<file path="src/rtl/pulse_det_pkg.sv">
// -----------------------------------------------------------------------------
// pulse_det_pkg
// Shared definitions for the pulse detector: FSM state encodings, result
// record tags, sample/record widths and small helpers that build records and
// advance the coarse beat counter.
// No ports (package).
// -----------------------------------------------------------------------------
package pulse_det_pkg;

    localparam int DEF_NSAMP    = 16;
    localparam int DEF_SAMPLE_W = 16;
    localparam int COARSE_W     = 16;
    localparam int FINE_W       = 8;
    localparam int TAG_W        = 8;
    localparam int RECORD_W     = TAG_W + COARSE_W + FINE_W;

    localparam logic [TAG_W-1:0] TAG_HIT     = 8'h01;
    localparam logic [TAG_W-1:0] TAG_TIMEOUT = 8'h02;

    typedef enum logic [1:0] {
        ST_IDLE    = 2'd0,
        ST_ARMED   = 2'd1,
        ST_WRITE   = 2'd2,
        ST_HOLDOFF = 2'd3
    } pd_state_t;

    // A result record is {tag, coarse beat index, fine sample index}.
    function automatic logic [RECORD_W-1:0] make_record(
        input logic [TAG_W-1:0]    tag,
        input logic [COARSE_W-1:0] coarse,
        input logic [FINE_W-1:0]   fine
    );
        return {tag, coarse, fine};
    endfunction

    // The coarse counter sticks at all-ones instead of wrapping, so a very
    // long window never reports a small, misleading beat index.
    function automatic logic [COARSE_W-1:0] sat_inc(input logic [COARSE_W-1:0] value);
        return (value == {COARSE_W{1'b1}}) ? value : value + {{(COARSE_W-1){1'b0}}, 1'b1};
    endfunction

endpackage

</file>
<file path="src/rtl/sample_thresh_encoder.sv">
// -----------------------------------------------------------------------------
// sample_thresh_encoder
// Purely combinational: compares every signed sample of one ADC beat against a
// signed threshold and reports whether any sample reached it, plus the index of
// the earliest such sample.
// Ports:
//   beat      in  NSAMP*SAMPLE_W  packed beat, sample k at the k-th field from
//                                 the MSB end (k = 0 is the earliest sample)
//   threshold in  SAMPLE_W        signed detection level
//   hit       out 1               some sample >= threshold
//   fine      out FINE_W          lowest k that hit (0 when no hit)
// -----------------------------------------------------------------------------
module sample_thresh_encoder
    import pulse_det_pkg::*;
#(
    parameter int NSAMP    = DEF_NSAMP,
    parameter int SAMPLE_W = DEF_SAMPLE_W
) (
    input  logic [NSAMP*SAMPLE_W-1:0] beat,
    input  logic [SAMPLE_W-1:0]       threshold,
    output logic                      hit,
    output logic [FINE_W-1:0]         fine
);

    // Scan from the latest sample down to the earliest so that the last
    // assignment to fine, i.e. the one that sticks, is the lowest hitting index.
    always_comb begin
        hit  = 1'b0;
        fine = '0;
        for (int k = NSAMP - 1; k >= 0; k--) begin
            if ($signed(beat[NSAMP*SAMPLE_W-1-SAMPLE_W*k -: SAMPLE_W]) >= $signed(threshold)) begin
                hit  = 1'b1;
                fine = FINE_W'(k);
            end
        end
    end

endmodule

</file>
<file path="src/rtl/pulse_detect.sv">
// -----------------------------------------------------------------------------
// pulse_detect
// Watches an AXI-Stream of ADC beats for the first sample that reaches a
// signed threshold after an arm strobe, and writes a 32-bit result record
// ({tag, coarse beat index, fine sample index}) into a downstream FIFO. A
// window that sees no hit within 'timeout' valid beats writes a timeout record.
//
// Build option: define PULSE_DET_CONTINUOUS_EN to keep the window open after a
// hit; the detector then skips HOLDOFF valid beats and re-arms by itself, with
// the coarse counter still running. Without it, one record is written per arm
// and the HOLDOFF state is never entered.
//
// Ports:
//   clk            in  1        ADC clock
//   rst            in  1        synchronous, active-high reset
//   s_axis_tdata   in  256      ADC beat (NSAMP samples of SAMPLE_W bits)
//   s_axis_tvalid  in  1        beat valid
//   s_axis_tready  out 1        always 1 outside reset
//   threshold      in  16       signed detection level
//   timeout        in  16       window length in valid beats, 0 = no limit
//   arm            in  1        one-cycle strobe opening/restarting a window
//   fifo_full      in  1        result FIFO cannot accept a write
//   fifo_write     out 1        one-cycle write strobe
//   fifo_data      out 32       result record
//   state_out      out 8        current state encoding
// -----------------------------------------------------------------------------
module pulse_detect
    import pulse_det_pkg::*;
#(
    parameter int NSAMP    = DEF_NSAMP,
    parameter int SAMPLE_W = DEF_SAMPLE_W,
    parameter int HOLDOFF  = 4
) (
    input  logic                      clk,
    input  logic                      rst,
    input  logic [NSAMP*SAMPLE_W-1:0] s_axis_tdata,
    input  logic                      s_axis_tvalid,
    output logic                      s_axis_tready,
    input  logic [SAMPLE_W-1:0]       threshold,
    input  logic [COARSE_W-1:0]       timeout,
    input  logic                      arm,
    input  logic                      fifo_full,
    output logic                      fifo_write,
    output logic [RECORD_W-1:0]       fifo_data,
    output logic [7:0]                state_out
);

    // Where the FSM goes once a hit record has actually been written.
`ifdef PULSE_DET_CONTINUOUS_EN
    localparam pd_state_t AFTER_HIT = ST_HOLDOFF;
`else
    localparam pd_state_t AFTER_HIT = ST_IDLE;
`endif

    localparam logic [15:0] HOLD_LAST = 16'((HOLDOFF > 0) ? HOLDOFF - 1 : 0);

    logic [NSAMP*SAMPLE_W-1:0] beat_q;
    logic                      beat_valid_q;
    pd_state_t                 state;
    logic [COARSE_W-1:0]       coarse;
    logic [RECORD_W-1:0]       pending;
    logic [15:0]               hold_cnt;
    logic                      hit;
    logic [FINE_W-1:0]         fine;
    logic                      timeout_due;
    logic [RECORD_W-1:0]       hit_record;
    logic [RECORD_W-1:0]       timeout_record;
    logic                      pending_is_hit;

    // The stream is never back-pressured; ready only drops while reset is held.
    assign s_axis_tready = ~rst;
    assign state_out     = {6'b000000, state};

    // Input stage: every accepted beat is registered together with its valid
    // flag, and the detector always evaluates this registered copy.
    always_ff @(posedge clk) begin
        if (rst) begin
            beat_q       <= '0;
            beat_valid_q <= 1'b0;
        end else begin
            beat_valid_q <= s_axis_tvalid & s_axis_tready;
            if (s_axis_tvalid & s_axis_tready) begin
                beat_q <= s_axis_tdata;
            end
        end
    end

    sample_thresh_encoder #(
        .NSAMP    (NSAMP),
        .SAMPLE_W (SAMPLE_W)
    ) u_encoder (
        .beat      (beat_q),
        .threshold (threshold),
        .hit       (hit),
        .fine      (fine)
    );

    // Candidate records and the timeout condition for the beat being evaluated.
    // The timeout fires on the last allowed beat, i.e. when the zero-based
    // coarse index reaches timeout-1.
    always_comb begin
        timeout_due    = (timeout != '0) && (coarse == timeout - 16'd1);
        hit_record     = make_record(TAG_HIT, coarse, fine);
        timeout_record = make_record(TAG_TIMEOUT, timeout, 8'h00);
        pending_is_hit = (pending[RECORD_W-1 -: TAG_W] == TAG_HIT);
    end

    // Main FSM. A record is written straight away when the FIFO has room;
    // otherwise it is parked in 'pending' and the WRITE state waits for space.
    // The coarse counter also steps on a hit beat so that, when the window
    // stays open, it still counts every valid beat since arm.
    always_ff @(posedge clk) begin
        if (rst) begin
            state      <= ST_IDLE;
            coarse     <= '0;
            pending    <= '0;
            hold_cnt   <= '0;
            fifo_write <= 1'b0;
            fifo_data  <= '0;
        end else begin
            fifo_write <= 1'b0;
            case (state)
                ST_IDLE: begin
                    if (arm) begin
                        coarse <= '0;
                        state  <= ST_ARMED;
                    end
                end

                ST_ARMED: begin
                    if (arm) begin
                        coarse <= '0;
                    end else if (beat_valid_q) begin
                        if (hit) begin
                            coarse <= sat_inc(coarse);
                            if (!fifo_full) begin
                                fifo_write <= 1'b1;
                                fifo_data  <= hit_record;
                                hold_cnt   <= '0;
                                state      <= AFTER_HIT;
                            end else begin
                                pending <= hit_record;
                                state   <= ST_WRITE;
                            end
                        end else if (timeout_due) begin
                            if (!fifo_full) begin
                                fifo_write <= 1'b1;
                                fifo_data  <= timeout_record;
                                state      <= ST_IDLE;
                            end else begin
                                pending <= timeout_record;
                                state   <= ST_WRITE;
                            end
                        end else begin
                            coarse <= sat_inc(coarse);
                        end
                    end
                end

                ST_WRITE: begin
                    if (!fifo_full) begin
                        fifo_write <= 1'b1;
                        fifo_data  <= pending;
                        hold_cnt   <= '0;
                        state      <= pending_is_hit ? AFTER_HIT : ST_IDLE;
                    end
                end

                ST_HOLDOFF: begin
                    if (beat_valid_q) begin
                        coarse <= sat_inc(coarse);
                        if (hold_cnt == HOLD_LAST) begin
                            state <= ST_ARMED;
                        end else begin
                            hold_cnt <= hold_cnt + 16'd1;
                        end
                    end
                end

                default: begin
                    state <= ST_IDLE;
                end
            endcase
        end
    end

endmodule
</file>
<file path="config.mk">
export PLATFORM = ihp-sg13g2
export DESIGN_NAME = pulse_detect
export DESIGN_NICKNAME = d
export VERILOG_FILES = /design/src/rtl/pulse_det_pkg.sv /design/src/rtl/sample_thresh_encoder.sv /design/src/rtl/pulse_detect.sv
export SDC_FILE = /design/constraint.sdc
export NUM_CORES = 1
export LEC_CHECK = 0
export ABC_CLOCK_PERIOD_IN_PS = 2600
export BUFFER_PORTS_ARGS = -buffer_cell sg13g2_buf_1
export CAP_MARGIN = 20
export CORE_MARGIN = 20
export CORE_UTILIZATION = 59
export CTS_CLUSTER_SIZE = 5
export DETAILED_ROUTE_END_ITERATION = 8
export GPL_ROUTABILITY_DRIVEN = 0
export PLACE_DENSITY = 0.83
export SLEW_MARGIN = 20
export SYNTH_ARGS = -nofsm -noshare
export SYNTH_HDL_FRONTEND = slang
export SYNTH_SLANG_ARGS = --single-unit
</file>
<file path="constraint.sdc">
create_clock -name clk -period 2.6 [get_ports clk]
set_input_delay 0.26 -clock clk [delete_from_list [all_inputs] [get_ports clk]]
set_output_delay 0.26 -clock clk [all_outputs]
set_load 0.05 [all_outputs]
</file>
==> flow_metrics.py, run 1 <==
metrics = {
    "outcome": {
        "outcome": "finished, violations left",
        "violations": "max-fanout violations",
    },
    "logic_synthesis": {
        "ys.flop_type": "dfrbpq_1",
        "yosysWarnings": 1,
        "netlist_instances": 2680,
        "ys_seq_area_share_pct": 42.7,
        "synth.avg_cell_area_um2": 14.4,
        "synth_seq_cells": 336,
        "ys_types": 41,
        "synthesis.area_um2": 38600,
    },
    "power": {
        "pwr-share-comb_pct": 8.3,
        "leakage_uw": 1.30,
        "p_int_uw": 13200,
        "swShare_pct": 18.4,
        "p_per_area_nw_per_um2": 333,
        "power_switching_uw": 2990,
        "p_total_uw": 16200,
        "clkPwrFrac_pct": 46.1,
        "peakVddDrop_v": 0.0112,
        "p_seq_share_pct": 45.6,
    },
    "worst_setup_path": {
        "cp-end-kind": "register",
        "rr_worst_depth": 16,
        "r2r_end": "pending[16]",
        "startpoint": "threshold[12]",
        "critical_path_required_ns": 2.88,
        "crit_fanout": 8,
        "critPathLaunchType": "input port",
        "worstSetupPathType": "in2reg",
        "cp.arrival_ns": 2.77,
        "rrSetupSlack_ns": 0.16,
        "rr_startpoint": "beat_q[184]",
    },
    "clocking": {
        "cts_buffer_depth": 3,
        "cts_buffers": 85,
        "insertion_delay_ns": 0.40,
        "cts-root-buf": "buf_8",
        "h-tree-depth": 4,
        "numClockSinks": 336,
        "cts_setup_buffers": 0,
        "clk_pin_slew_worst_paths_ns": 0.02,
        "cts_tree": "built",
    },
    "detailed_routing": {
        "detail-route-antenna-nets": 0,
        "route.metal3.wl_um": 44900,
        "wl_um": 104000,
        "drt-metal2-wl_um": 49000,
        "first_pass_iters": 5,
        "wl_metal4_um": 9630,
        "first_iter_violations": 1685,
        "vias": 22000,
        "wl_per_cell_um": 29.3,
        "drc": 0,
        "vias_per_cell": 6.20,
    },
    "layout": {
        "final_layout_size_suffix_gt1_share_pct": 5.56,
        "syn_to_final_growth_pct": 26.2,
        "postLayoutCellArea_um2": 48700,
        "fillers": 2674,
        "n_antenna_cell": 0,
        "finalNetCount": 3826,
    },
    "global_route": {
        "grt_usage_pct": 15.0,
        "overflow": 0,
        "grt_max_degree": 17,
        "antenna_found_initial": 0,
        "grt_pass1_vias": 21400,
        "grt_pass1_wl_um": 154000,
    },
    "floorplanning": {
        "start_util_pct": 60.6,
        "taps": 0,
        "dieArea_um2": 87500,
        "num_rows": 66,
        "io_pins": 335,
        "coreArea_um2": 63700,
        "die_w_um": 296,
        "die_h_um": 296,
    },
    "sta": {
        "fin_setup_tns_ns": 0,
        "drv_slew": 0,
        "period_needed_ns": 2.49,
        "fmax_ghz": 0.402,
        "rsz0062_at_grt": "false",
        "maxSlewHeadroom_pct": 85.1,
        "hold_viol": 0,
        "setup_viol": 0,
        "tightest_slew_ns": 0.373,
        "finalClockSkew_ns": 0.0114,
        "drv_fanout": 1,
        "post-route-period-util_pct": 95.8,
    },
    "hold_path": {
        "min-delay-path-class": "in2reg",
        "min_from": "s_axis_tdata[54]",
        "hold_depth": 3,
        "holdPathEnd": "beat_q[54]",
    },
    "placement": {
        "place_area_um2": 43500,
        "io_buffers": 318,
        "dpl.hpwl_um": 81000,
    },
    "run": {
        "cap_violations": 0,
    },
}
==> worst max-delay path, stage by stage <==
cell and delay (ns):
buf_1 0.17, buf_1 0.26, nor2b_1 0.17, o21ai_1 0.08, a221oi_1 0.20, nand2_1 0.10
a221oi_1 0.20, buf_1 0.17, nand2_2 0.11, nor4_2 0.19, buf_1 0.14, and4_1 0.19
nor2_1 0.06, buf_2 0.11, buf_2 0.13, o21ai_1 0.14, nor2_1 0.06
==> sequential cells by signal (all words and copies together), names as in the netlist <==
| register | count |
|---|---|
| state | 2 |
| beat_q | 256 |
| hold_cnt | 16 |
| beat_valid_q | 1 |
| coarse | 16 |
| fifo_write | 1 |
| fifo_data | 22 |
| pending | 22 |
==> synthesized netlist by cell type (2+ instances only) <==
cell type | instances | area [µm²]
and3_2 | 2 | 25.4
nand2_1 | 313 | 2270
buf_8 | 22 | 519
or3_1 | 8 | 102
and3_1 | 20 | 254
nand3_1 | 33 | 299
dfrbpq_1 | 336 | 16500
nor3_1 | 44 | 399
inv_2 | 5 | 36.3
o21ai_1 | 120 | 1090
nand2b_1 | 440 | 3990
buf_4 | 21 | 305
nor2_1 | 100 | 726
or2_1 | 5 | 45.4
a21oi_1 | 353 | 3200
a21o_1 | 20 | 254
buf_1 | 174 | 1260
inv_1 | 104 | 566
nor4_2 | 3 | 65.3
nand2b_2 | 2 | 29.0
or4_1 | 12 | 174
buf_16 | 7 | 318
nand4_1 | 46 | 501
a221oi_1 | 69 | 1000
nand3b_1 | 18 | 229
xnor2_1 | 32 | 464
buf_2 | 35 | 318
nor2b_1 | 129 | 1170
and4_1 | 17 | 247
and2_1 | 53 | 481
nor3_2 | 2 | 32.7
mux2_1 | 27 | 490
nor4_1 | 42 | 457
xor2_1 | 24 | 348
a22oi_1 | 36 | 391
==> cell usage in the layout (no fill, tap or decap), types with 53 or more instances in the layout <==
cell / instances
buf_1: 549
nand2b_1: 440
a21oi_1: 353
dfrbpq_1: 336
tiehi: 336
nand2_1: 313
nor2b_1: 128
o21ai_1: 120
inv_1: 105
nor2_1: 100
buf_16: 97
a221oi_1: 69
and2_1: 53
==> through the flow <==
stage / utilization, % / std cells / setup slack [ns] / hold WS, ns
2_1_floorplan: - / 3030 / 0.465 / 0.269
3_3_place_gp: 68.3 / 3400 / -0.0391 / 0.275
3_5_place_dp: 68.3 / 3400 / -0.134 / 0.291
4_1_cts: 76.2 / 3537 / 0.191 / 0.000126
5_1_grt: 76.4 / 3545 / 0.0408 / 0.000220
6_report: 76.4 / 3545 / 0.110 / 0.0298
==> how the worst max path moves through the flow <==
stage	end	depth (start not counted)	slack [ns]
final	pending[16]	17	0.11
after floorplan	fifo_data[12]	15	0.46
after CTS	coarse[5]	12	0.19
after detailed placement	pending[2]	17	-0.13
after global routing	pending[16]	16	0.04
after global placement	hold_cnt[13]	16	-0.04
==> routing by layer <==
metal | global-route usage [%] | vias up | part of all wire [%]
Metal1 | - | 10600 | -
Metal2 | 36.5 | 10100 | 47
Metal3 | 23.3 | 1277 | 43
Metal4 | 1.68 | 28 | 9.3
Metal5 | 0 | - | 0.16
==> layout make-up <==
class / count / area, µm² / share of cell area, %
clock buffer: 98 / 4400 / 9.04
clock inverter: 1 / 5.44 / 0.0112
inverter: 110 / 613 / 1.26
multi-input combinational: 1973 / 18800 / 38.6
sequential: 336 / 16500 / 33.8
tie: 352 / 2550 / 5.25
timing repair buffer: 675 / 5880 / 12.1
==> power by group through the flow <==
| stage | Sequential, µW | Combinational (µW) | Clock, µW |
|---|---|---|---|
| after floorplan | 7370 | 879 | 0 |
| after global placement | 7420 | 1200 | 0 |
| after detailed placement | 7430 | 1240 | 0 |
| after CTS | 7380 | 1300 | 7450 |
| after global routing | 7400 | 1460 | 7680 |
| final | 7390 | 1350 | 7470 |
==> repair_timing <==
action                                 4_1_cts  5_1_grt
setup endpoints to repair                    0        2
hold buffers                                38        8
gates resized for setup                      0        1
endpoints found under the hold margin       38        8
==> cells by family (layout without fill, tap and decap cells) <==
group	Yosys count	after routing	share of synthesized area, %
flops	336	336	42.7
other cells	2	352	0.0376
xor+xnor	56	56	2.11
mux	27	27	1.27
buf+inv	369	884	8.64
compound gates	599	599	15.4
simple gates	1291	1291	29.9
(Power assumes the default switching activity.)
==> run 2, diff against run 1 <==
--- a/config.mk
+++ b/config.mk
@@ -5,15 +5,18 @@
 export SDC_FILE = /design/constraint.sdc
 export NUM_CORES = 1
 export LEC_CHECK = 0
+export ABC_AREA = 1
 export ABC_CLOCK_PERIOD_IN_PS = 2600
 export BUFFER_PORTS_ARGS = -buffer_cell sg13g2_buf_1
 export CAP_MARGIN = 20
+export CELL_PAD_IN_SITES_DETAIL_PLACEMENT = 1
+export CELL_PAD_IN_SITES_GLOBAL_PLACEMENT = 1
 export CORE_MARGIN = 20
-export CORE_UTILIZATION = 59
+export CORE_UTILIZATION = 45
 export CTS_CLUSTER_SIZE = 5
 export DETAILED_ROUTE_END_ITERATION = 8
 export GPL_ROUTABILITY_DRIVEN = 0
-export PLACE_DENSITY = 0.83
+export PLACE_DENSITY_LB_ADDON = 0.1
 export SLEW_MARGIN = 20
 export SYNTH_ARGS = -nofsm -noshare
 export SYNTH_HDL_FRONTEND = slang
==> flow_metrics.py, run 2 <==
metrics = {
    "outcome": {
        "violations": "max-fanout violations",
        "outcome": "finished, violations left",
    },
    "layout": {
        "syn_to_final_growth_pct": 29.2,
        "top_regs": "beat_q (256), fifo_data (22), pending (22)",
        "mostFrequentLayoutCells": "buf_1 (568), inv_1 (466), o21ai_1 (372)",
        "layout_commonest_cell": "buf_1",
        "n_antenna_cell": 0,
        "fillers": 5661,
        "largest_reg_flops": 256,
        "multi_input_area_um2": 15100,
        "seq_area_um2": 16500,
        "top_register": "beat_q",
        "final_layout_size_suffix_gt1_share_pct": 8.14,
        "finalNetCount": 3858,
        "finalNonFillerCells": 3577,
    },
    "floorplanning": {
        "die_h_um": 324,
        "start_util_pct": 45.7,
        "taps": 0,
        "die_w_um": 324,
        "coreArea_um2": 79200,
        "num_rows": 74,
        "dieArea_um2": 105000,
        "io_pins": 335,
    },
    "global_route": {
        "grt_pass1_wl_um": 156000,
        "grt_max_degree": 17,
        "antenna_found_initial": 0,
        "overflow": 0,
        "grt_usage_pct": 12.9,
        "grt_pass1_vias": 20900,
    },
    "logic_synthesis": {
        "yosysMostFrequentCell": "inv_1",
        "netlist_instances": 2674,
        "ys_types": 36,
        "yosysWarnings": 1,
        "synthesis.area_um2": 36200,
        "netlist.area_leader.share_pct": 45.4,
        "synth_area_leader_cell": "dfrbpq_1",
        "yosys-top-cells-count": "inv_1 (466), o21ai_1 (372), a21oi_1 (345), dfrbpq_1 (336), nand2_1 (293)",
        "ys.flop_type": "dfrbpq_1",
        "synth_seq_cells": 336,
        "synth.avg_cell_area_um2": 13.6,
        "ys_seq_area_share_pct": 45.4,
        "synth_area_leaders": "dfrbpq_1 (45%), o21ai_1 (9.3%), a21oi_1 (8.6%), inv_1 (7.0%), nand2_1 (5.9%)",
    },
    "detailed_routing": {
        "first_iter_violations": 1021,
        "wl_um": 105000,
        "vias_per_cell": 5.64,
        "detail-route-antenna-nets": 0,
        "first_pass_iters": 5,
        "wl_per_cell_um": 29.4,
        "vias": 20200,
        "drc": 0,
    },
    "power": {
        "p_per_area_nw_per_um2": 350,
        "leakage_uw": 1.92,
        "peakVddDrop_v": 0.0186,
    },
    "sta": {
        "period_needed_ns": 2.43,
        "tightest_slew_ns": 0.326,
        "fmax_ghz": 0.412,
        "setup_viol": 0,
        "drv_fanout": 1,
        "hold_ws_ns": 0.103,
        "maxSlewHeadroom_pct": 87.0,
        "finalClockSkew_ns": 0.00773,
        "drv_slew": 0,
        "hold_viol": 0,
        "post-route-period-util_pct": 93.3,
    },
    "clocking": {
        "h-tree-depth": 4,
        "clk_pin_slew_worst_paths_ns": 0.02,
        "cts_buffer_depth": 3,
        "numClockSinks": 336,
        "insertion_delay_ns": 0.32,
        "cts-root-buf": "buf_16",
        "cts_tree": "built",
        "cts_buffers": 85,
    },
    "worst_setup_path": {
        "slowest_delay_ns": 0.15,
        "crit_path_top_delay_cell": "buf_1",
        "critical_path_required_ns": 2.79,
        "critPathLaunchType": "input port",
        "crit_top_cell": "nor2_2",
        "worstSetupPathType": "in2reg",
        "crit_family": "simple AND/OR/NAND/NOR gates",
        "cp-end-kind": "register",
        "crit_fanout": 7,
        "cp.arrival_ns": 2.62,
        "critPathBufInv": 3,
    },
    "placement": {
        "io_buffers": 318,
        "dpl.hpwl_um": 84000,
        "placedCellCount": 3476,
    },
    "hold_path": {
        "min-delay-path-class": "in2reg",
    },
    "run": {
        "cap_violations": 0,
    },
}
==> run 2: cell count changes after synthesis, moves of 85 or more <==
cell / previous run / this run
nand2b_1: 440 / 46
inv_1: 104 / 466
o21ai_1: 120 / 372
nor2b_1: 129 / 36
a22oi_1: 36 / 123
nor2_1: 100 / 185
==> run 2: worst min-delay path, stage by stage <==
cell and delay (ns):
buf_1 0.05, inv_1 0.03, a21oi_1 0.04
==> run 2: area by class of cell <==
cell class	instances	area share, %
Timing Repair Buffer	651	11.9
Sequential cell	336	35.2
Inverter	485	5.78
Clock buffer	98	9.45
Multi-Input combinational cell	1654	32.2
Tie cell	352	5.46
Clock inverter	1	0.0116
==> run 2: metal layers <==
metal   vias up  track usage (%)  wire (µm)
Metal1    10400                -          -
Metal2     9326             32.7      56400
Metal3      458             19.5      44200
Metal4        7            0.776       4360
Metal5        -                0         82
==> run 2: where the power goes <==
part           internal (µW)  switching [µW]
registers               7320             169
logic                    495             879
clock network           5430            2120
==> run 2: per-stage QoR <==
step / util [%] / total power, µW / area (µm²) / TNS [ns] / worst slack [ns]
floorplan: - / 8300 / 38800 / 0 / 0.383
global placement: 53.4 / 8800 / 42300 / 0 / 0.00974
detailed placement: 53.4 / 8860 / 42300 / -3.08 / -0.113
CTS: 59.0 / 16400 / 46700 / 0 / 0.126
global route: 59.1 / 16800 / 46800 / -0.0176 / -0.00795
finish: 59.1 / 16400 / 46800 / 0 / 0.173
==> run 2: cell families after synthesis <==
kind of cell | Yosys count | synth area share, %
other | 2 | 0.0401
buffers and inverters | 682 | 13.0
XOR/XNOR | 49 | 1.96
flip-flops | 336 | 45.4
AO/OA/AOI/OAI | 872 | 22.9
AND/OR/NAND/NOR | 733 | 16.7
==> run 2: path summary, 6_finish.rpt <==
check                    from            end  slack [ns]  cells after the start
min reg2reg     fifo_data[25]  fifo_data[25]        0.30                      2
max reg2reg         coarse[0]      coarse[3]        0.20                     19
max                timeout[0]   fifo_data[1]        0.17                     26
min          s_axis_tdata[21]     beat_q[21]        0.10                      3
==> run 2: timing repair <==
item	4_1_cts	5_1_grt
hold buffers	0	0
endpoints found under the setup margin	0	63
setup buffers	0	3
resized for setup	0	14
==> run 3, diff against run 2 <==
--- a/config.mk
+++ b/config.mk
@@ -9,10 +9,10 @@
 export ABC_CLOCK_PERIOD_IN_PS = 2600
 export BUFFER_PORTS_ARGS = -buffer_cell sg13g2_buf_1
 export CAP_MARGIN = 20
-export CELL_PAD_IN_SITES_DETAIL_PLACEMENT = 1
-export CELL_PAD_IN_SITES_GLOBAL_PLACEMENT = 1
+export CELL_PAD_IN_SITES_DETAIL_PLACEMENT = 2
+export CELL_PAD_IN_SITES_GLOBAL_PLACEMENT = 2
 export CORE_MARGIN = 20
-export CORE_UTILIZATION = 45
+export CORE_UTILIZATION = 36
 export CTS_CLUSTER_SIZE = 5
 export DETAILED_ROUTE_END_ITERATION = 8
 export GPL_ROUTABILITY_DRIVEN = 0
==> flow_metrics.py, run 3 (synthesis results as in run 2) <==
metrics = {
    "clocking": {
        "cts-root-buf": "buf_16",
        "numClockSinks": 336,
        "insertion_delay_ns": 0.34,
        "cts_buffers": 85,
        "h-tree-depth": 4,
        "cts_tree": "built",
        "clk_pin_slew_worst_paths_ns": 0.02,
        "cts_buffer_depth": 3,
    },
    "power": {
        "peakVddDrop_v": 0.00640,
        "p_per_area_nw_per_um2": 353,
        "leakage_uw": 3.47,
    },
    "worst_setup_path": {
        "r2r_end": "coarse[3]",
        "crit_top_cell": "nor2_2",
        "cp.arrival_ns": 2.67,
        "critical_path_required_ns": 2.81,
        "critPathBufInv": 4,
        "crit_fanout": 8,
        "cp-end-kind": "register",
        "rr_worst_depth": 19,
        "slowest_delay_ns": 0.17,
        "crit_path_top_delay_cell": "nand4_1",
        "cp.depth": 26,
        "crit_family": "simple AND/OR/NAND/NOR gates",
        "worstSetupPathType": "in2reg",
        "rr_startpoint": "coarse[0]",
        "critPathLaunchType": "input port",
        "rrSetupSlack_ns": 0.17,
    },
    "layout": {
        "finish.utilization_pct": 46.8,
        "finalNonFillerCells": 3578,
        "syn_to_final_growth_pct": 28.5,
        "final_layout_size_suffix_gt1_share_pct": 8.02,
        "n_antenna_cell": 0,
        "top_regs": "beat_q (256), fifo_data (22), pending (22)",
        "fillers": 6719,
        "largest_reg_flops": 256,
        "finalNetCount": 3859,
        "top_register": "beat_q",
        "mostFrequentLayoutCells": "buf_1 (569), inv_1 (467), o21ai_1 (372)",
        "layout_commonest_cell": "buf_1",
    },
    "placement": {
        "post-place-ws_ns": -0.244,
        "placedCellCount": 3474,
        "dpl.hpwl_um": 95100,
        "io_buffers": 318,
    },
    "floorplanning": {
        "die_h_um": 357,
        "num_rows": 83,
        "start_util_pct": 36.5,
        "dieArea_um2": 128000,
        "coreArea_um2": 99400,
        "taps": 0,
        "io_pins": 335,
        "die_w_um": 357,
    },
    "detailed_routing": {
        "vias": 19800,
        "first_iter_violations": 934,
        "detail-route-antenna-nets": 0,
        "first_pass_iters": 4,
        "wl_per_cell_um": 32.5,
        "wl_um": 116000,
        "vias_per_cell": 5.52,
        "drc": 0,
    },
    "run": {
        "cap_violations": 0,
    },
    "sta": {
        "drv_slew": 0,
        "tightest_slew_ns": 0.301,
        "hold_viol": 0,
        "setup_ws_ns": 0.146,
        "maxSlewHeadroom_pct": 88.0,
        "finalClockSkew_ns": 0.0136,
        "drv_fanout": 1,
        "fmax_ghz": 0.407,
        "setup_viol": 0,
        "period_needed_ns": 2.45,
        "fin_setup_tns_ns": 0,
        "post-route-period-util_pct": 94.4,
    },
    "global_route": {
        "antenna_found_initial": 0,
        "grt_max_degree": 17,
        "grt_pass1_wl_um": 170000,
        "overflow": 0,
        "grt_usage_pct": 11.8,
        "grt_pass1_vias": 21800,
    },
    "outcome": {
        "violations": "max-fanout violations",
        "outcome": "finished, violations left",
    },
    "hold_path": {
        "holdPathEnd": "beat_q[35]",
        "hold_depth": 3,
        "min-delay-path-class": "in2reg",
        "min_from": "s_axis_tdata[35]",
    },
}
-- run 3: how the worst max path moves through the flow --
stage	from	end	slack, ns
6_report	timeout[1]	pending[25]	0.15
5_1_grt	beat_q[113]	fifo_data[12]	-0.03
4_1_cts	coarse[0]	coarse[3]	0.06
3_5_place_dp	timeout[0]	pending[20]	-0.24
3_3_place_gp	threshold[6]	fifo_data[11]	-0.11
2_1_floorplan	timeout[0]	pending[11]	0.38
-- run 3: stage by stage --
step	area [µm²]	total power (µW)	hold slack, ns
final	46600	16500	0.0837
after detailed placement	42000	8900	0.295
after global placement	42000	8830	0.285
after floorplan	38800	8300	0.274
after CTS	46500	16500	0.0263
after global routing	46600	16900	0.0266
-- run 3: where the power goes --
part           internal [µW]  switching (µW)  total, µW
registers               7320             190       7510
clock network           5430            2130       7560
logic                    479             901       1380
total                  13200            3220      16500
-- run 3: area by class of cell --
class / count / area, µm² / share of cell area (%)
sequential: 336 / 16500 / 35.4
multi-input combinational: 1654 / 15100 / 32.4
timing repair buffer: 652 / 5340 / 11.5
clock buffer: 98 / 4420 / 9.50
inverter: 485 / 2700 / 5.81
tie: 352 / 2550 / 5.49
clock inverter: 1 / 5.44 / 0.0117
-- run 3: repair_timing --
action                                  4_1_cts  5_1_grt
resized for setup                             0       11
hold buffers                                  0        0
endpoints found under the setup margin        0       66
setup buffers                                 0        5
-- run 3: per-layer routing --
metal / share of wire, % / routed length [µm] / global-route usage [%] / vias up
Metal1: - / - / - / 10400
Metal2: 49 / 57300 / 26.6 / 9160
Metal3: 49 / 57000 / 20.8 / 222
Metal4: 1.7 / 1960 / 0.243 / 5
Metal5: 0.027 / 31 / 0 / -
-- run 3: tightest hold or removal path, delay by kind of cell --
kind                   cells  cell delay [ns]
buffers and inverters      2             0.08
AOI/OAI and AO/OA          1             0.05
